==> config.mk <==
export PLATFORM = asap7
export DESIGN_NAME = mux_scan
export DESIGN_NICKNAME = d
export VERILOG_FILES = /design/src/rtl/mux_scan_pkg.sv /design/src/rtl/mux_scan_counter.sv /design/src/rtl/mux_scan.sv
export SDC_FILE = /design/constraint.sdc
export NUM_CORES = 1
export LEC_CHECK = 0
export ABC_CLOCK_PERIOD_IN_PS = 500
export BUFFER_PORTS_ARGS = -buffer_cell BUFx2_ASAP7_75t_R
export CORE_UTILIZATION = 37
export CORNER = BC
export CTS_CLUSTER_DIAMETER = 25
export DETAILED_ROUTE_END_ITERATION = 6
export PLACE_DENSITY_LB_ADDON = 0.3
export SYNTH_ARGS = -nofsm -noshare
export SYNTH_HDL_FRONTEND = slang
export SYNTH_SLANG_ARGS = --single-unit
==> constraint.sdc <==
# times in ps, capacitances in fF
create_clock -name clk -period 500 [get_ports clk]
set_input_delay 25 -clock clk [delete_from_list [all_inputs] [get_ports clk]]
set_output_delay 25 -clock clk [all_outputs]
set_load 2 [all_outputs]
==> src/rtl/mux_scan_pkg.sv <==
// Shared types for the registered scanning multiplexer: FSM states, mode
// encoding and the select/counter width helper.
package mux_pkg;

    typedef enum logic [1:0] {
        IDLE   = 2'd0,
        DIRECT = 2'd1,
        SCAN   = 2'd2
    } mux_state_e;

    typedef enum logic {
        MODE_DIRECT = 1'b0,
        MODE_SCAN   = 1'b1
    } mux_mode_e;

    // Bits needed to index v items, never less than one.
    function automatic int clog2_min1(input int v);
        return (v > 2) ? $clog2(v) : 1;
    endfunction

endpackage

==> src/rtl/mux_scan_counter.sv <==
// Scan position tracker: channel index plus dwell count, with a look-ahead
// flag telling the top that the current sample is the last of the sweep.
module scan_counter
    import mux_pkg::*;
#(
    parameter int  N     = 8,
    parameter int  DWELL = 4,
    localparam int SW    = clog2_min1(N),
    localparam int DW    = clog2_min1(DWELL)
) (
    input  logic          clk,
    input  logic          reset,
    input  logic          clr,
    input  logic          en,
    output logic [SW-1:0] idx,
    output logic          wrap_next
);

    logic [SW-1:0] idx_q;
    logic [SW-1:0] idx_d;
    logic [DW-1:0] dwell_q;
    logic [DW-1:0] dwell_d;
    logic          dwell_last_s;
    logic          idx_last_s;

    assign dwell_last_s = (dwell_q == DW'(DWELL - 1));
    assign idx_last_s   = (idx_q == SW'(N - 1));

    // Next position: clear wins, then advance on enable, otherwise hold.
    always_comb begin
        idx_d   = idx_q;
        dwell_d = dwell_q;
        if (clr) begin
            idx_d   = '0;
            dwell_d = '0;
        end else if (en) begin
            if (dwell_last_s) begin
                dwell_d = '0;
                idx_d   = idx_last_s ? '0 : (idx_q + SW'(1));
            end else begin
                dwell_d = dwell_q + DW'(1);
            end
        end else begin
            idx_d   = idx_q;
            dwell_d = dwell_q;
        end
    end

    // Position registers.
    always_ff @(posedge clk) begin
        if (reset) begin
            idx_q   <= '0;
            dwell_q <= '0;
        end else begin
            idx_q   <= idx_d;
            dwell_q <= dwell_d;
        end
    end

    assign idx       = idx_q;
    assign wrap_next = en && !clr && dwell_last_s && idx_last_s;

endmodule

==> src/rtl/mux_scan.sv <==
// Registered N-channel, W-bit multiplexer with a direct-select mode and an
// automatic scan mode that holds each channel for DWELL enabled cycles.
module mux_scan
    import mux_pkg::*;
#(
    parameter int  N     = 8,
    parameter int  W     = 1,
    parameter int  DWELL = 4,
    localparam int SW    = clog2_min1(N)
) (
    input  logic            clk,
    input  logic            reset,
    input  logic            mode,
    input  logic            en,
    input  logic [SW-1:0]   s,
    input  logic [N*W-1:0]  d,
    output logic [W-1:0]    y,
    output logic [SW-1:0]   ch,
    output logic            valid,
    output logic            sweep_end
);

    mux_state_e    state_q;
    logic [W-1:0]  y_q;
    logic [SW-1:0] ch_q;
    logic          valid_q;
    logic          sweep_end_q;

    mux_mode_e     mode_s;
    logic          scanning_s;
    logic          cnt_en_s;
    logic          cnt_clr_s;
    logic [SW-1:0] idx_s;
    logic          wrap_next_s;
    logic          s_in_range_s;
    logic [W-1:0]  s_data_s;
    logic [W-1:0]  idx_data_s;

    assign mode_s       = mux_mode_e'(mode);
    assign scanning_s   = (state_q == SCAN) && (mode_s == MODE_SCAN);
    assign cnt_en_s     = scanning_s && en;
    assign cnt_clr_s    = !scanning_s;
    assign s_in_range_s = ({1'b0, s} < (SW + 1)'(N));

    scan_counter #(
        .N     (N),
        .DWELL (DWELL)
    ) u_counter (
        .clk       (clk),
        .reset     (reset),
        .clr       (cnt_clr_s),
        .en        (cnt_en_s),
        .idx       (idx_s),
        .wrap_next (wrap_next_s)
    );

    // Channel pickers; an out-of-range select falls through to zero.
    always_comb begin
        s_data_s   = '0;
        idx_data_s = '0;
        for (int i = 0; i < N; i++) begin
            s_data_s   = (s == SW'(i))     ? d[i*W +: W] : s_data_s;
            idx_data_s = (idx_s == SW'(i)) ? d[i*W +: W] : idx_data_s;
        end
    end

    // Mode FSM and output registers; a mode change costs one invalid cycle.
    always_ff @(posedge clk) begin
        if (reset) begin
            state_q     <= IDLE;
            y_q         <= '0;
            ch_q        <= '0;
            valid_q     <= 1'b0;
            sweep_end_q <= 1'b0;
        end else begin
            case (state_q)
                IDLE: begin
                    state_q     <= (mode_s == MODE_SCAN) ? SCAN : DIRECT;
                    y_q         <= '0;
                    ch_q        <= '0;
                    valid_q     <= 1'b0;
                    sweep_end_q <= 1'b0;
                end
                DIRECT: begin
                    if (mode_s == MODE_SCAN) begin
                        state_q     <= SCAN;
                        valid_q     <= 1'b0;
                        sweep_end_q <= 1'b0;
                    end else begin
                        y_q         <= s_in_range_s ? s_data_s : '0;
                        ch_q        <= s;
                        valid_q     <= s_in_range_s;
                        sweep_end_q <= 1'b0;
                    end
                end
                SCAN: begin
                    if (mode_s == MODE_DIRECT) begin
                        state_q     <= DIRECT;
                        valid_q     <= 1'b0;
                        sweep_end_q <= 1'b0;
                    end else begin
                        y_q         <= idx_data_s;
                        ch_q        <= idx_s;
                        valid_q     <= 1'b1;
                        sweep_end_q <= wrap_next_s;
                    end
                end
                default: begin
                    state_q     <= IDLE;
                    y_q         <= '0;
                    ch_q        <= '0;
                    valid_q     <= 1'b0;
                    sweep_end_q <= 1'b0;
                end
            endcase
        end
    end

    assign y         = y_q;
    assign ch        = ch_q;
    assign valid     = valid_q;
    assign sweep_end = sweep_end_q;

endmodule

======== Yosys cells after proc, flatten, opt, wreduce, memory -nomap -nowiden ========
Cells that the tools add are included.
storage, ports and cells
  register bits ........................... 13
  output and inout port bits .............. 6
  input port bits ......................... 15
  word-level logic and storage cells ...... 77
cells by class
  bitwise operators ....................... 3
  equality and inequality tests ........... 21
  add/subtract/negate cells ............... 2
  reductions and logical operators ........ 13
  muxes and demuxes ....................... 31
operator list
  kind                                                                   number
  3-bit equality test, second input constant                             8
  1-bit 2-to-1 mux                                                       20
  3-bit by 2-bit equality test with 1-bit output, second input constant  4
  3-bit 2-to-1 mux                                                       3
  2-bit 2-to-1 mux                                                       4
  2-bit != test, second input constant                                   4
  3-bit by 1-bit equality test with 1-bit output, second input constant  2
  3-bit logical NOT                                                      2
  2-bit case mux with 3 select lines                                     1
  3-bit case mux with 2 select lines                                     1
  2-bit AND reduction                                                    3
  1-bit logical AND                                                      5
  2-bit equality test, second input constant                             2
  1-bit case mux with 2 select lines                                     2
  3-bit by 1-bit adder with 3-bit output, second input constant          1
  1-bit inverter                                                         3
  3-bit OR reduction                                                     1
  2-bit by 1-bit adder with 2-bit output, second input constant          1
  2-bit by 1-bit equality test with 1-bit output, second input constant  1
  2-bit logical NOT                                                      1
  2-bit OR reduction                                                     1

======== Longest topological paths before layout ========
Gate-level depths: netlist of the first run.
  depth after elaboration ................. 11
  depth in mapped cells ................... 6
  gate-level depth less buffers ........... 5

======== Cells and area by module ========
Synthesis of the first run repeated with hierarchy kept, for this count alone.
second synthesis, totals
  cell total of the unflattened synthesis .. 105
  area total of the unflattened synthesis .. 12.087 µm²
modules (own cells, without submodules)
  module        cells each  sequential area each (µm²)  instances  area an instance (µm²)
  mux_scan      80          2.333                       1          8.748
  scan_counter  25          1.458                       1          3.339

======== Worst setup path before layout of the first run ========
No wires, ideal clock.
  kind .................................... reg-to-reg
  start point ............................. register state_q[0]
  end point ............................... register sweep_end_q, in the netlist sweep_end
  data required time ...................... 485.0 ps
  cell stages (with the launch flop) ...... 6
  slack ................................... 322.8 ps
  arrival ................................. 162.2 ps
  library setup time ...................... 15.0 ps
  buffers on the path ..................... 0
  clock period less this slack ............ 177.2 ps
  cell sequence ........................... DFFHQNx1 -> INVx1 -> OR3x2 -> OR3x2 -> OR5x1 -> INVx2
between the ends
  longest elaborated chain between the ends .. 6
  elaborated cells on any way between the ends .. 8
  those cells by class .................... eq/ne (1); bitwise (1); reduce/logical (6)
RTL lines
  what                            line                            text
  start: declaration              mux_scan.sv:23                  mux_state_e state_q;
  start signal: assignment        mux_scan.sv:78                  state_q <= (mode_s == MODE_SCAN) ? SCAN : DIRECT;
  2-bit equality test (*)         mux_scan.sv:40, mux_scan.sv:76
  1-bit logical AND               mux_scan.sv:40                  assign scanning_s = (state_q == SCAN) && (mode_s == MODE_SCAN);
  1-bit logical AND               mux_scan.sv:41                  assign cnt_en_s = scanning_s && en;
  1-bit logical AND (3 in a row)  mux_scan_counter.sv:61          assign wrap_next = en && !clr && dwell_last_s && idx_last_s;
  end signal: assignment          mux_scan.sv:105                 sweep_end_q <= wrap_next_s;
  end: declaration                mux_scan.sv:27                  logic sweep_end_q;
Mark *: on every way between the ends. The rest lies on a longest branch, timed or not.
A chain may end at the register's enable or synchronous reset.

======== Final worst setup path of the first run ========
Same ends and word-level chain as after synthesis.

==> impl_table.tex, run 1 <==
\begin{tabular}{lr}
\hline
Metric & Value \\
\hline
\multicolumn{2}{l}{\textbf{Hold path}} \\
\quad Worst min path class & in2reg \\
\quad Destination of the worst hold path & valid\$\_SDFF\_PP0\_ \\
\quad Hold Path Origin & reset \\
\quad Number of stages on the worst hold path & 2 \\
\multicolumn{2}{l}{\textbf{Placement}} \\
\quad Port Buf Inserts & 20 \\
\quad RePlAce Congestion & 0.4592 \\
\quad Number of cells after detailed placement & 157 \\
\quad Placement Cell Area & about 14 sq um \\
\quad Dpl hpwl & 162.5 um \\
\multicolumn{2}{l}{\textbf{Timing}} \\
\quad Final Hold Violating Endpoints & 0 \\
\quad Upper clock frequency limit & $\sim$5600 MHz \\
\quad Final worst path period share & 0.3577 \\
\quad Aggregate negative setup slack & 0 ps \\
\quad RSZ-0062 raised after global routing & no \\
\quad Final Skew & 1.997 ps \\
\quad Final critical path time including I/O delays and setup & 178.9 ps \\
\quad Slew Limit Fails & 0 \\
\quad Final hold slack & roughly 3.3 ps \\
\quad Relative slew margins & 0.7655 \\
\quad Slew of the pin with the lowest slew margin & 75.03 ps \\
\quad Final count of negative-setup-slack endpoints & 0 \\
\multicolumn{2}{l}{\textbf{Layout}} \\
\quad Post-synthesis to final-layout area growth & 25.13\% \\
\quad Layout Nets & 137 \\
\quad Fraction of layout cells with a size suffix above 1 & 0.4463 \\
\quad Antenna diode count & 0 \\
\quad Number of filler instances in the final layout & between 150 and 200 \\
\quad Commonest non-fill, non-tap cell in the layout & BUFx2\_ASAP7\_75t\_R \\
\quad Most frequent cells in the layout & 23 x BUFx2\_ASAP7\_75t\_R, 18 x INVx1\_ASAP7\_75t\_R, 13 x DFFHQNx1\_ASAP7\_75t\_R \\
\quad Total non-filler cell area in the finished layout & 14.23 sq um \\
\quad Final cell count without fillers & around 160 \\
\multicolumn{2}{l}{\textbf{Route}} \\
\quad Remaining number of nets flagged by the antenna check after routing & 0 \\
\quad Iteration-0 DRC count of the detailed router & 14 \\
\quad Count of TritonRoute iterations in the first routing pass & 2 \\
\quad Drt via density & 5.323 \\
\quad Drt drc & 0 \\
\quad Routed wire length & 187 um \\
\quad Average detailed-routed wire length per instance & 1.161 um \\
\quad Routed via count & approximately 860 \\
\multicolumn{2}{l}{\textbf{Global route}} \\
\quad Remaining Overflow, GRT & 0 \\
\quad Pin count of the biggest net entering global routing & 13 \\
\quad Total GRT Usage & 0.04250 \\
\quad Number of global-route vias before repair & 859 \\
\quad First-pass GRT wire length & between 300 and 400 um \\
\multicolumn{2}{l}{\textbf{Worst setup path}} \\
\quad Largest fanout on the critical path & 6 \\
\quad WS Path Type & reg2reg \\
\quad Startpoint of the worst register-to-register path & state\_q[0]\$\_SDFFE\_PP0P\_ \\
\quad Startpoint types & register \\
\quad Arrival time at the worst endpoint & between 200 and 250 ps \\
\quad Number of cells on the worst reg-to-reg path & 5 \\
\quad Required time at the worst-slack endpoint & 526 ps \\
\quad Worst Setup End Kind & register \\
\quad End of the worst register-to-register path & sweep\_end\$\_SDFF\_PP0\_ \\
\quad Setup slack on the worst flop-to-flop path & 321 ps \\
\quad Crit. Startpoint & state\_q[0]\$\_SDFFE\_PP0P\_ \\
\multicolumn{2}{l}{\textbf{Synth}} \\
\quad Warnings, synthesis & 1 \\
\quad Mapped Avg Cell Area & 0.1149 sq um \\
\quad Ranking of synthesized cells by area & DFFHQNx1\_ASAP7\_75t\_R 33\%, OA211x2\_ASAP7\_75t\_R 9.2\%, INVx1\_ASAP7\_75t\_R 6.9\% \\
\quad Mapped Area & about 11 sq um \\
\quad Number of unique standard cell types used by synthesis & 22 \\
\quad Most area-hungry cell type in the Yosys netlist & DFFHQNx1\_ASAP7\_75t\_R \\
\quad Flop and latch count out of synthesis & 13 \\
\quad Post-Syn Instances & 99 \\
\quad Post-synthesis sequential area ratio & 0.3333 \\
\quad Synthesized Nets & 114 \\
\quad Top-area cell type share of the netlist area & 0.3333 \\
\multicolumn{2}{l}{\textbf{Run}} \\
\quad Max capacitance violation total & 0 \\
\multicolumn{2}{l}{\textbf{Power}} \\
\quad Max VDD drop & approximately 2.8 mV \\
\quad Power density over the cells & 6504 nW/um\^{}2 \\
\quad Total leakage power & about 8.6 nW \\
\multicolumn{2}{l}{\textbf{Clock tree}} \\
\quad Worst skew pair latency & approximately 31 ps \\
\quad Clock sinks & 13 \\
\quad TritonCTS buffer count & 3 \\
\quad Clock buffer depth & 2 \\
\quad Count of hold buffers inserted by post-cts repair & 0 \\
\quad Clock tree from TritonCTS & built \\
\quad H-tree depth & 1 \\
\quad Post-CTS Repair Setup Buffers & 0 \\
\quad CTS clock-pin slew for the worst setup and hold paths & 19 ps \\
\quad CTS-repair resized insts & 0 \\
\quad Clk Tree Root Cell & BUFx2\_ASAP7\_75t\_R \\
\multicolumn{2}{l}{\textbf{Floorplan}} \\
\quad Die W & around 7.5 um \\
\quad Site row count & 20 \\
\quad Placeable core area & approximately 30 sq um \\
\quad Vertical die dimension & 7.544 um \\
\quad Initial standard-cell utilization of the core & 0.3823 \\
\quad Die area & 56.91 sq um \\
\quad Count of boundary I/O pins & 21 \\
\multicolumn{2}{l}{\textbf{Status}} \\
\quad Result of the run & completed \\
\hline
\end{tabular}
## metrics by stage
stage	power (mW)	worst slack, ps	util
after detailed placement	0.05887	317.8	0.4632
after global routing	0.09520	316.4	0.4784
after global placement	0.05862	319.7	0.4632
after CTS	0.09328	322.4	0.4784
after floorplan	0.05400	322.8	-
final	0.09256	321.1	0.4784
## sequential cells by signal (all words and copies together), names as in the netlist
name and flops:
ch 3, u_counter.idx 3, state_q 2, u_counter.dwell_q 2, sweep_end 1, valid 1
y 1
## power breakdown
part / leakage (nW) / internal [mW] / switching (mW) / total, mW
Combinational: 6.13 / 0.00867 / 0.00748 / 0.0162
Clock: 0.359 / 0.0215 / 0.0138 / 0.0353
Sequential: 2.13 / 0.0403 / 0.000789 / 0.0411
Total: 8.62 / 0.0705 / 0.0220 / 0.0926
## worst max-delay path, cell delays in order, from the launching register on
cell	delay, ps
DFFHQNx1_ASAP7_75t_R	43
INVx1_ASAP7_75t_R	18
OR3x2_ASAP7_75t_R	36
OR3x2_ASAP7_75t_R	33
OR5x1_ASAP7_75t_R	36
INVx2_ASAP7_75t_R	6
## cell families (layout without fill, tap and decap cells)
| kind of cell | Yosys count | after routing | synth area share |
|---|---|---|---|
| compound gates | 27 | 27 | 0.2603 |
| xor+xnor | 2 | 2 | 0.02821 |
| simple gates | 35 | 35 | 0.2769 |
| buf+inv | 22 | 44 | 0.1013 |
| flops | 13 | 13 | 0.3333 |
## synthesized netlist by cell type (all sizes together)
cell / n
AND5: 1
XNOR2: 2
INV: 20
AND2: 7
NAND2: 8
DFFHQN: 13
AND3: 3
OR3: 10
OR5: 1
OA31: 1
AOI21: 1
OR2: 1
OA21: 6
BUF: 2
NOR2: 4
AO21: 7
OAI21: 3
OA211: 9
## worst max path at each step
stage | to | slack [ps] | cells after the start
CTS | sweep_end$_SDFF_PP0_ | 322 | 5
global route | sweep_end$_SDFF_PP0_ | 316 | 5
finish | sweep_end$_SDFF_PP0_ | 321 | 5
detailed placement | sweep_end$_SDFF_PP0_ | 318 | 5
floorplan | sweep_end$_SDFF_PP0_ | 323 | 5
global placement | sweep_end$_SDFF_PP0_ | 320 | 5
## metal layers
metal,global-route usage,routed length [um]
M2,0.07702,62
M4,0.01725,14
M3,0.08578,95
M5,0.02863,15
M6,0,0
M7,0,0
## area by class of cell
class,count,area [sq um],area share
clock buffers,4,0.4520,0.03176
inverters,20,0.9331,0.06557
multi-input cells,64,6.430,0.4518
flip-flops and latches,13,3.791,0.2664
well taps,40,1.166,0.08197
repair buffers,20,1.458,0.1025
Power figures use the tool's default switching activity.
==> run 2, diff against run 1 <==
--- a/config.mk
+++ b/config.mk
@@ -5,7 +5,7 @@
 export SDC_FILE = /design/constraint.sdc
 export NUM_CORES = 1
 export LEC_CHECK = 0
-export ABC_CLOCK_PERIOD_IN_PS = 500
+export ABC_CLOCK_PERIOD_IN_PS = 150
 export BUFFER_PORTS_ARGS = -buffer_cell BUFx2_ASAP7_75t_R
 export CORE_UTILIZATION = 37
 export CORNER = BC
==> constraint.sdc (replaced) <==
# times in ps, capacitances in fF
create_clock -name clk -period 150 [get_ports clk]
set_input_delay 7.5 -clock clk [delete_from_list [all_inputs] [get_ports clk]]
set_output_delay 7.5 -clock clk [all_outputs]
set_load 2 [all_outputs]
==> impl_table.tex, run 2 (same netlist as run 1, synthesis figures left out) <==
\begin{tabular}{lr}
\hline
Metric & Value \\
\hline
\multicolumn{2}{l}{\textbf{Status}} \\
\quad Result of the run & finished, violations left \\
\quad Violated checks & negative setup slack \\
\multicolumn{2}{l}{\textbf{Power}} \\
\quad Clock share of power & 0.280 (-0.101) \\
\quad Proportion of power drawn by flip-flops and latches & 0.489 (+0.045) \\
\quad Power density over the cells & 17,860 nW/um\^{}2 (+170\%) \\
\quad Max VDD drop & 7.432 mV (+160\%) \\
\quad Share of total power in combinational logic & 0.231 (+0.056) \\
\quad Total power & 0.2797 mW (+200\%) \\
\quad Internal power contribution & 0.2067 mW (+190\%) \\
\quad Switch share & 0.2610 (+0.02311) \\
\quad Switching power & 0.07302 mW (+230\%) \\
\quad Total leakage power & 10.54 nW (+22\%) \\
\multicolumn{2}{l}{\textbf{Clock tree}} \\
\quad Worst skew pair latency & 31 ps (about the same) \\
\quad Clock sinks & 13 (unchanged) \\
\quad CTS clock-pin slew for the worst setup and hold paths & 17 ps (-2 ps) \\
\quad Clock buffer depth & 2 (unchanged) \\
\quad TritonCTS buffer count & 3 (unchanged) \\
\quad Clk Tree Root Cell & BUFx2\_ASAP7\_75t\_R \\
\quad H-tree depth & 1 (unchanged) \\
\quad Clock tree from TritonCTS & built \\
\multicolumn{2}{l}{\textbf{Global route}} \\
\quad Total GRT Usage & 0.04589 (+0.003392) \\
\quad Pin count of the biggest net entering global routing & 10 (-3) \\
\quad Remaining Overflow, GRT & 0 (unchanged) \\
\quad Number of global-route vias before repair & 955 (+11\%) \\
\quad First-pass GRT wire length & 346 um (+9.5\%) \\
\multicolumn{2}{l}{\textbf{Worst setup path}} \\
\quad Largest fanout on the critical path & 5 (-1) \\
\quad Master of the slowest instance on the critical path & DFFHQNx1\_ASAP7\_75t\_R \\
\quad WS Path Type & reg2reg \\
\quad Crit path largest cell delay & 43 ps (about the same) \\
\quad Most used cell along the critical path & OR3x2\_ASAP7\_75t\_R \\
\quad Startpoint types & register \\
\quad Required time at the worst-slack endpoint & 175 ps (-351 ps) \\
\quad Worst Setup End Kind & register \\
\quad Cells traversed along the worst timing path & INVx2, OR3x2, OR3x2, XNOR2x2, AND2x2 \\
\quad Arrival time at the worst endpoint & 178 ps (-27 ps) \\
\multicolumn{2}{l}{\textbf{Layout}} \\
\quad Commonest non-fill, non-tap cell in the layout & BUFx2\_ASAP7\_75t\_R \\
\quad Fraction of layout cells with a size suffix above 1 & 0.5401 (+0.09386) \\
\quad Total non-filler cell area in the finished layout & 15.66 sq um (+10\%) \\
\quad Final cell count without fillers & 177 (+9.9\%) \\
\quad Number of filler instances in the final layout & 181 (+7.1\%) \\
\quad FF+latch area & 3.820 sq um (+0.77\%) \\
\quad Post-synthesis to final-layout area growth & 37.70\% \\
\quad Most frequent cells in the layout & 26 x BUFx2\_ASAP7\_75t\_R, 17 x INVx1\_ASAP7\_75t\_R, 13 x BUFx3\_ASAP7\_75t\_R \\
\quad Footprint of the multi-input gates & 6.546 sq um (+1.8\%) \\
\quad Layout Nets & 153 (+12\%) \\
\quad Antenna diode count & 0 (unchanged) \\
\multicolumn{2}{l}{\textbf{Timing}} \\
\quad Final worst path period share & 1.016 (+0.6583) \\
\quad Final count of negative-setup-slack endpoints & 3 (+3) \\
\quad Final critical path time including I/O delays and setup & 152.4 ps (-26.45 ps) \\
\quad Final Hold Violating Endpoints & 0 (unchanged) \\
\quad Relative slew margins & 0.8880 (+0.1225) \\
\quad Post-layout worst setup margin & -2.405 ps (-323.6 ps) \\
\quad Upper clock frequency limit & 6561 MHz (+17\%) \\
\quad Aggregate negative setup slack & -5.458 ps (-5.458 ps) \\
\quad Final Skew & 1.804 ps (-0.1935 ps) \\
\quad RSZ-0062 raised after global routing & yes \\
\quad Slew of the pin with the lowest slew margin & 35.84 ps (-39.19 ps) \\
\quad Slew Limit Fails & 0 (unchanged) \\
\multicolumn{2}{l}{\textbf{Route}} \\
\quad Drt drc & 0 (unchanged) \\
\quad Routed wire length & 199 um (+6.4\%) \\
\quad Drt via density & 5.316 (-0.12\%) \\
\quad Routed via count & 941 (+9.8\%) \\
\quad Iteration-0 DRC count of the detailed router & 20 (+6) \\
\quad Remaining number of nets flagged by the antenna check after routing & 0 (unchanged) \\
\quad Average detailed-routed wire length per instance & 1.124 um (-3.2\%) \\
\quad Count of TritonRoute iterations in the first routing pass & 3 (+1) \\
\multicolumn{2}{l}{\textbf{Floorplan}} \\
\quad Vertical die dimension & 7.544 um (unchanged) \\
\quad Site row count & 20 (unchanged) \\
\quad Die W & 7.544 um (unchanged) \\
\quad Placeable core area & 29.74 sq um (unchanged) \\
\quad Initial standard-cell utilization of the core & 0.3823 (unchanged) \\
\quad Count of boundary I/O pins & 21 (unchanged) \\
\quad Die area & 56.91 sq um (unchanged) \\
\multicolumn{2}{l}{\textbf{Placement}} \\
\quad Placement Cell Area & 15.00 sq um (+8.9\%) \\
\quad Dpl hpwl & 171.6 um (+5.6\%) \\
\quad RePlAce Congestion & 0.4625 (+0.72\%) \\
\quad Number of cells after detailed placement & 170 (+8.3\%) \\
\quad Port Buf Inserts & 20 (unchanged) \\
\multicolumn{2}{l}{\textbf{Hold path}} \\
\quad Worst min path class & in2reg \\
\multicolumn{2}{l}{\textbf{Run}} \\
\quad Max capacitance violation total & 0 (unchanged) \\
\hline
\end{tabular}
run 2: what timing repair did:
item,CTS,global route
resized for setup,3,0
hold buffers,2,0
setup buffers,1,0
endpoints found under the setup margin,3,3
pin swaps,6,1
hold endpoints to repair,1,0
run 2: cell type report:
class | instances | area share
clock buffers | 4 | 0.01862
multi-input cells | 64 | 0.4181
well taps | 40 | 0.07449
repair buffers | 36 | 0.1844
inverters | 20 | 0.06052
flip-flops and latches | 13 | 0.2439
run 2: power groups by stage:
stage	Clock [mW]	Combinational, mW	Sequential, mW
3_3_place_gp	0	0.0612	0.141
6_report	0.0783	0.0646	0.137
2_1_floorplan	0	0.0382	0.142
5_1_grt	0.0837	0.0678	0.137
3_5_place_dp	0	0.0618	0.142
4_1_cts	0.0808	0.0650	0.137
run 2: final timing paths:
check	start	endpoint	slack [ps]	cells past startpoint
max	state_q[0]$_SDFFE_PP0P_	u_counter.idx[1]$_SDFFE_PP0P_	-2	5
min	en	u_counter.dwell_q[1]$_SDFFE_PP0P_	2	4
min reg2reg	ch[0]$_SDFFE_PP0P_	ch[0]$_SDFFE_PP0P_	51	2
max reg2reg	state_q[0]$_SDFFE_PP0P_	u_counter.idx[1]$_SDFFE_PP0P_	-2	5
run 2: metrics by stage:
step,hold WS [ps],worst slack [ps],utilization
final,2.439,-2.405,0.5265
after detailed placement,21.83,-10.19,0.5044
after global routing,2.977,-4.839,0.5265
after CTS,1.556,-2.084,0.5265
after floorplan,3.824,-21.47,-
after global placement,21.98,-9.148,0.5044
run 2: routing by layer:
metal,GRT usage,wire length (um),up-vias
M1,-,-,406
M2,0.08755,76,478
M3,0.09121,95,37
M4,0.02301,13,20
M5,0.02349,13,0
M6,0,0,0
M7,0,0,-
run 2: worst max-delay path, delay by kind of cell (launching register included):
family / cells / cell delay, ps
AND/OR/NAND/NOR: 3 / 70
XOR/XNOR: 1 / 23
flip-flops: 1 / 43
buffers and inverters: 1 / 11
==> run 3, diff against run 2 <==
--- a/config.mk
+++ b/config.mk
@@ -15,3 +15,4 @@
 export SYNTH_ARGS = -nofsm -noshare
 export SYNTH_HDL_FRONTEND = slang
 export SYNTH_SLANG_ARGS = --single-unit
+export TNS_END_PERCENT = 30
==> impl_table.tex, run 3 (same netlist as run 1, synthesis figures left out) <==
\begin{tabular}{lr}
\hline
Metric & Value \\
\hline
\multicolumn{2}{l}{\textbf{Status}} \\
\quad Result of the run & finished, violations left \\
\quad Violated checks & negative setup slack \\
\multicolumn{2}{l}{\textbf{Layout}} \\
\quad Post-synthesis to final-layout area growth & 37.44\% \\
\quad Fraction of layout cells with a size suffix above 1 & 0.5362 (-0.003914) \\
\quad Antenna diode count & 0 (unchanged) \\
\quad Number of filler instances in the final layout & 173 (-4.4\%) \\
\quad Total non-filler cell area in the finished layout & 15.63 sq um (-0.19\%) \\
\quad Most frequent cells in the layout & 26 x BUFx2\_ASAP7\_75t\_R, 17 x INVx1\_ASAP7\_75t\_R, 14 x BUFx3\_ASAP7\_75t\_R \\
\quad Commonest non-fill, non-tap cell in the layout & BUFx2\_ASAP7\_75t\_R \\
\quad Layout Nets & 154 (+0.65\%) \\
\quad FF+latch area & 3.820 sq um (unchanged) \\
\quad Footprint of the multi-input gates & 6.430 sq um (-1.8\%) \\
\quad Share of the core filled with cells & 0.5255 (-0.0009810) \\
\multicolumn{2}{l}{\textbf{Worst setup path}} \\
\quad WS Path Type & reg2reg \\
\quad Worst Setup End Kind & register \\
\quad Arrival time at the worst endpoint & 177 ps (about the same) \\
\quad Number of cells on the worst reg-to-reg path & 5 (unchanged) \\
\quad Largest fanout on the critical path & 5 (unchanged) \\
\quad Startpoint types & register \\
\quad Required time at the worst-slack endpoint & 174 ps (-2 ps) \\
\multicolumn{2}{l}{\textbf{Clock tree}} \\
\quad CTS clock-pin slew for the worst setup and hold paths & 19 ps (+2 ps) \\
\quad H-tree depth & 1 (unchanged) \\
\quad Worst skew pair latency & 31 ps (about the same) \\
\quad Clock buffer depth & 2 (unchanged) \\
\quad Clock sinks & 13 (unchanged) \\
\quad TritonCTS buffer count & 3 (unchanged) \\
\quad Clock tree from TritonCTS & built \\
\quad Clk Tree Root Cell & BUFx2\_ASAP7\_75t\_R \\
\multicolumn{2}{l}{\textbf{Route}} \\
\quad Routed via count & 924 (-1.8\%) \\
\quad Topmost layer with routed signal wires & M5 \\
\quad Drt via density & 5.191 (-2.4\%) \\
\quad Drt drc & 0 (unchanged) \\
\quad Count of TritonRoute iterations in the first routing pass & 3 (unchanged) \\
\quad Detailed-routed wire length on M3 & 110 um (+16\%) \\
\quad Average detailed-routed wire length per instance & 1.191 um (+5.9\%) \\
\quad Iteration-0 DRC count of the detailed router & 18 (-10\%) \\
\quad Remaining number of nets flagged by the antenna check after routing & 0 (unchanged) \\
\quad M4 wire len & 8 um (-38\%) \\
\quad Routed wire length & 212 um (+6.5\%) \\
\quad Routed M2 length & 80 um (+5.3\%) \\
\multicolumn{2}{l}{\textbf{Global route}} \\
\quad Number of global-route vias before repair & 943 (-1.3\%) \\
\quad Total GRT Usage & 0.04763 (+0.001739) \\
\quad Remaining Overflow, GRT & 0 (unchanged) \\
\quad First-pass GRT wire length & 363 um (+4.9\%) \\
\quad Pin count of the biggest net entering global routing & 10 (unchanged) \\
\multicolumn{2}{l}{\textbf{Timing}} \\
\quad Final critical path time including I/O delays and setup & 153.0 ps (+0.5881 ps) \\
\quad Final count of negative-setup-slack endpoints & 3 (unchanged) \\
\quad Slew of the pin with the lowest slew margin & 35.62 ps (-0.2172 ps) \\
\quad RSZ-0062 raised after global routing & yes \\
\quad Final Hold Violating Endpoints & 0 (unchanged) \\
\quad Slew Limit Fails & 0 (unchanged) \\
\quad Post-layout worst setup margin & -2.993 ps (-0.5881 ps) \\
\quad Final Skew & 2.078 ps (+0.2746 ps) \\
\quad Relative slew margins & 0.8887 (about the same) \\
\quad Final hold slack & 2.147 ps (-0.2921 ps) \\
\quad Final worst path period share & 1.020 (+0.003921) \\
\quad Upper clock frequency limit & 6536 MHz (-0.38\%) \\
\multicolumn{2}{l}{\textbf{Floorplan}} \\
\quad Vertical die dimension & 7.544 um (unchanged) \\
\quad Initial standard-cell utilization of the core & 0.3823 (unchanged) \\
\quad Die W & 7.544 um (unchanged) \\
\quad Die area & 56.91 sq um (unchanged) \\
\quad Placeable core area & 29.74 sq um (unchanged) \\
\quad Count of boundary I/O pins & 21 (unchanged) \\
\quad Site row count & 20 (unchanged) \\
\multicolumn{2}{l}{\textbf{Power}} \\
\quad Total leakage power & 10.51 nW (-0.24\%) \\
\quad Total power & 0.2799 mW (about the same) \\
\quad Power density over the cells & 17,910 nW/um\^{}2 (+0.25\%) \\
\quad Max VDD drop & 9.756 mV (+31\%) \\
\multicolumn{2}{l}{\textbf{Hold path}} \\
\quad Number of stages on the worst hold path & 4 (unchanged) \\
\quad Worst min path class & in2reg \\
\multicolumn{2}{l}{\textbf{Placement}} \\
\quad RePlAce Congestion & 0.4570 (-1.2\%) \\
\quad Placement Cell Area & 15.09 sq um (+0.58\%) \\
\quad Minimum setup slack after placement & -14.11 ps (-3.916 ps) \\
\quad Dpl hpwl & 174.8 um (+1.9\%) \\
\quad Port Buf Inserts & 20 (unchanged) \\
\multicolumn{2}{l}{\textbf{Run}} \\
\quad Max capacitance violation total & 0 (unchanged) \\
\hline
\end{tabular}
[run 3: changes by cell type in the layout (fill, tap and decap cells not counted), sizes merged]
cell,change
BUF,+1
[run 3: timing repair]
action                                  CTS  global route
hold endpoints to repair                  2             0
setup buffers                             1             0
endpoints found under the setup margin    3             6
hold buffers                              2             0
gates cloned                              0             0
resized for setup                         1             0
pin swaps                                 2             0
[run 3: report_power, final]
part | internal (mW) | total, mW | switching, mW | leakage [nW]
registers | 0.135 | 0.137 | 0.00209 | 2.21
clock network | 0.0355 | 0.0794 | 0.0439 | 0.174
logic | 0.0359 | 0.0636 | 0.0278 | 8.13
total | 0.206 | 0.280 | 0.0738 | 10.5
[run 3: worst max-delay path, stage by stage (launching register included)]
cell and delay (ps):
DFFHQNx2_ASAP7_75t_R 47, BUFx6f_ASAP7_75t_R 16, AND2x2_ASAP7_75t_R 16, OA21x2_ASAP7_75t_R 16, AND5x1_ASAP7_75t_R 31, OA31x2_ASAP7_75t_R 20
[run 3: through the flow]
step,cells,setup TNS (ps)
floorplan,99,-66.27
global placement,171,-34.22
detailed placement,171,-43.36
CTS,178,-8.068
global route,178,-20.74
finish,178,-8.928
[run 3: area by class of cell]
class	instances	share of cell area
multi-input combinational	64	0.4114
sequential	13	0.2444
timing repair buffer	37	0.1903
clock buffer	4	0.01866
inverter	20	0.06063
tap	40	0.07463
[run 3: layer usage]
layer / GRT usage / vias up
M1: - / 408
M2: 0.09262 / 472
M3: 0.1015 / 27
M4: 0.01510 / 17
M5: 0.02203 / 0
M6: 0 / 0
M7: 0 / -
[run 3: final timing paths]
check	startpoint	end	slack [ps]
setup / recovery	state_q[1]$_SDFFE_PP0P_	y$_SDFFE_PP0P_	-3
hold / removal	en	u_counter.dwell_q[1]$_SDFFE_PP0P_	2
setup reg to reg	state_q[1]$_SDFFE_PP0P_	y$_SDFFE_PP0P_	-3
hold reg to reg	u_counter.idx[0]$_SDFFE_PP0P_	u_counter.idx[0]$_SDFFE_PP0P_	49
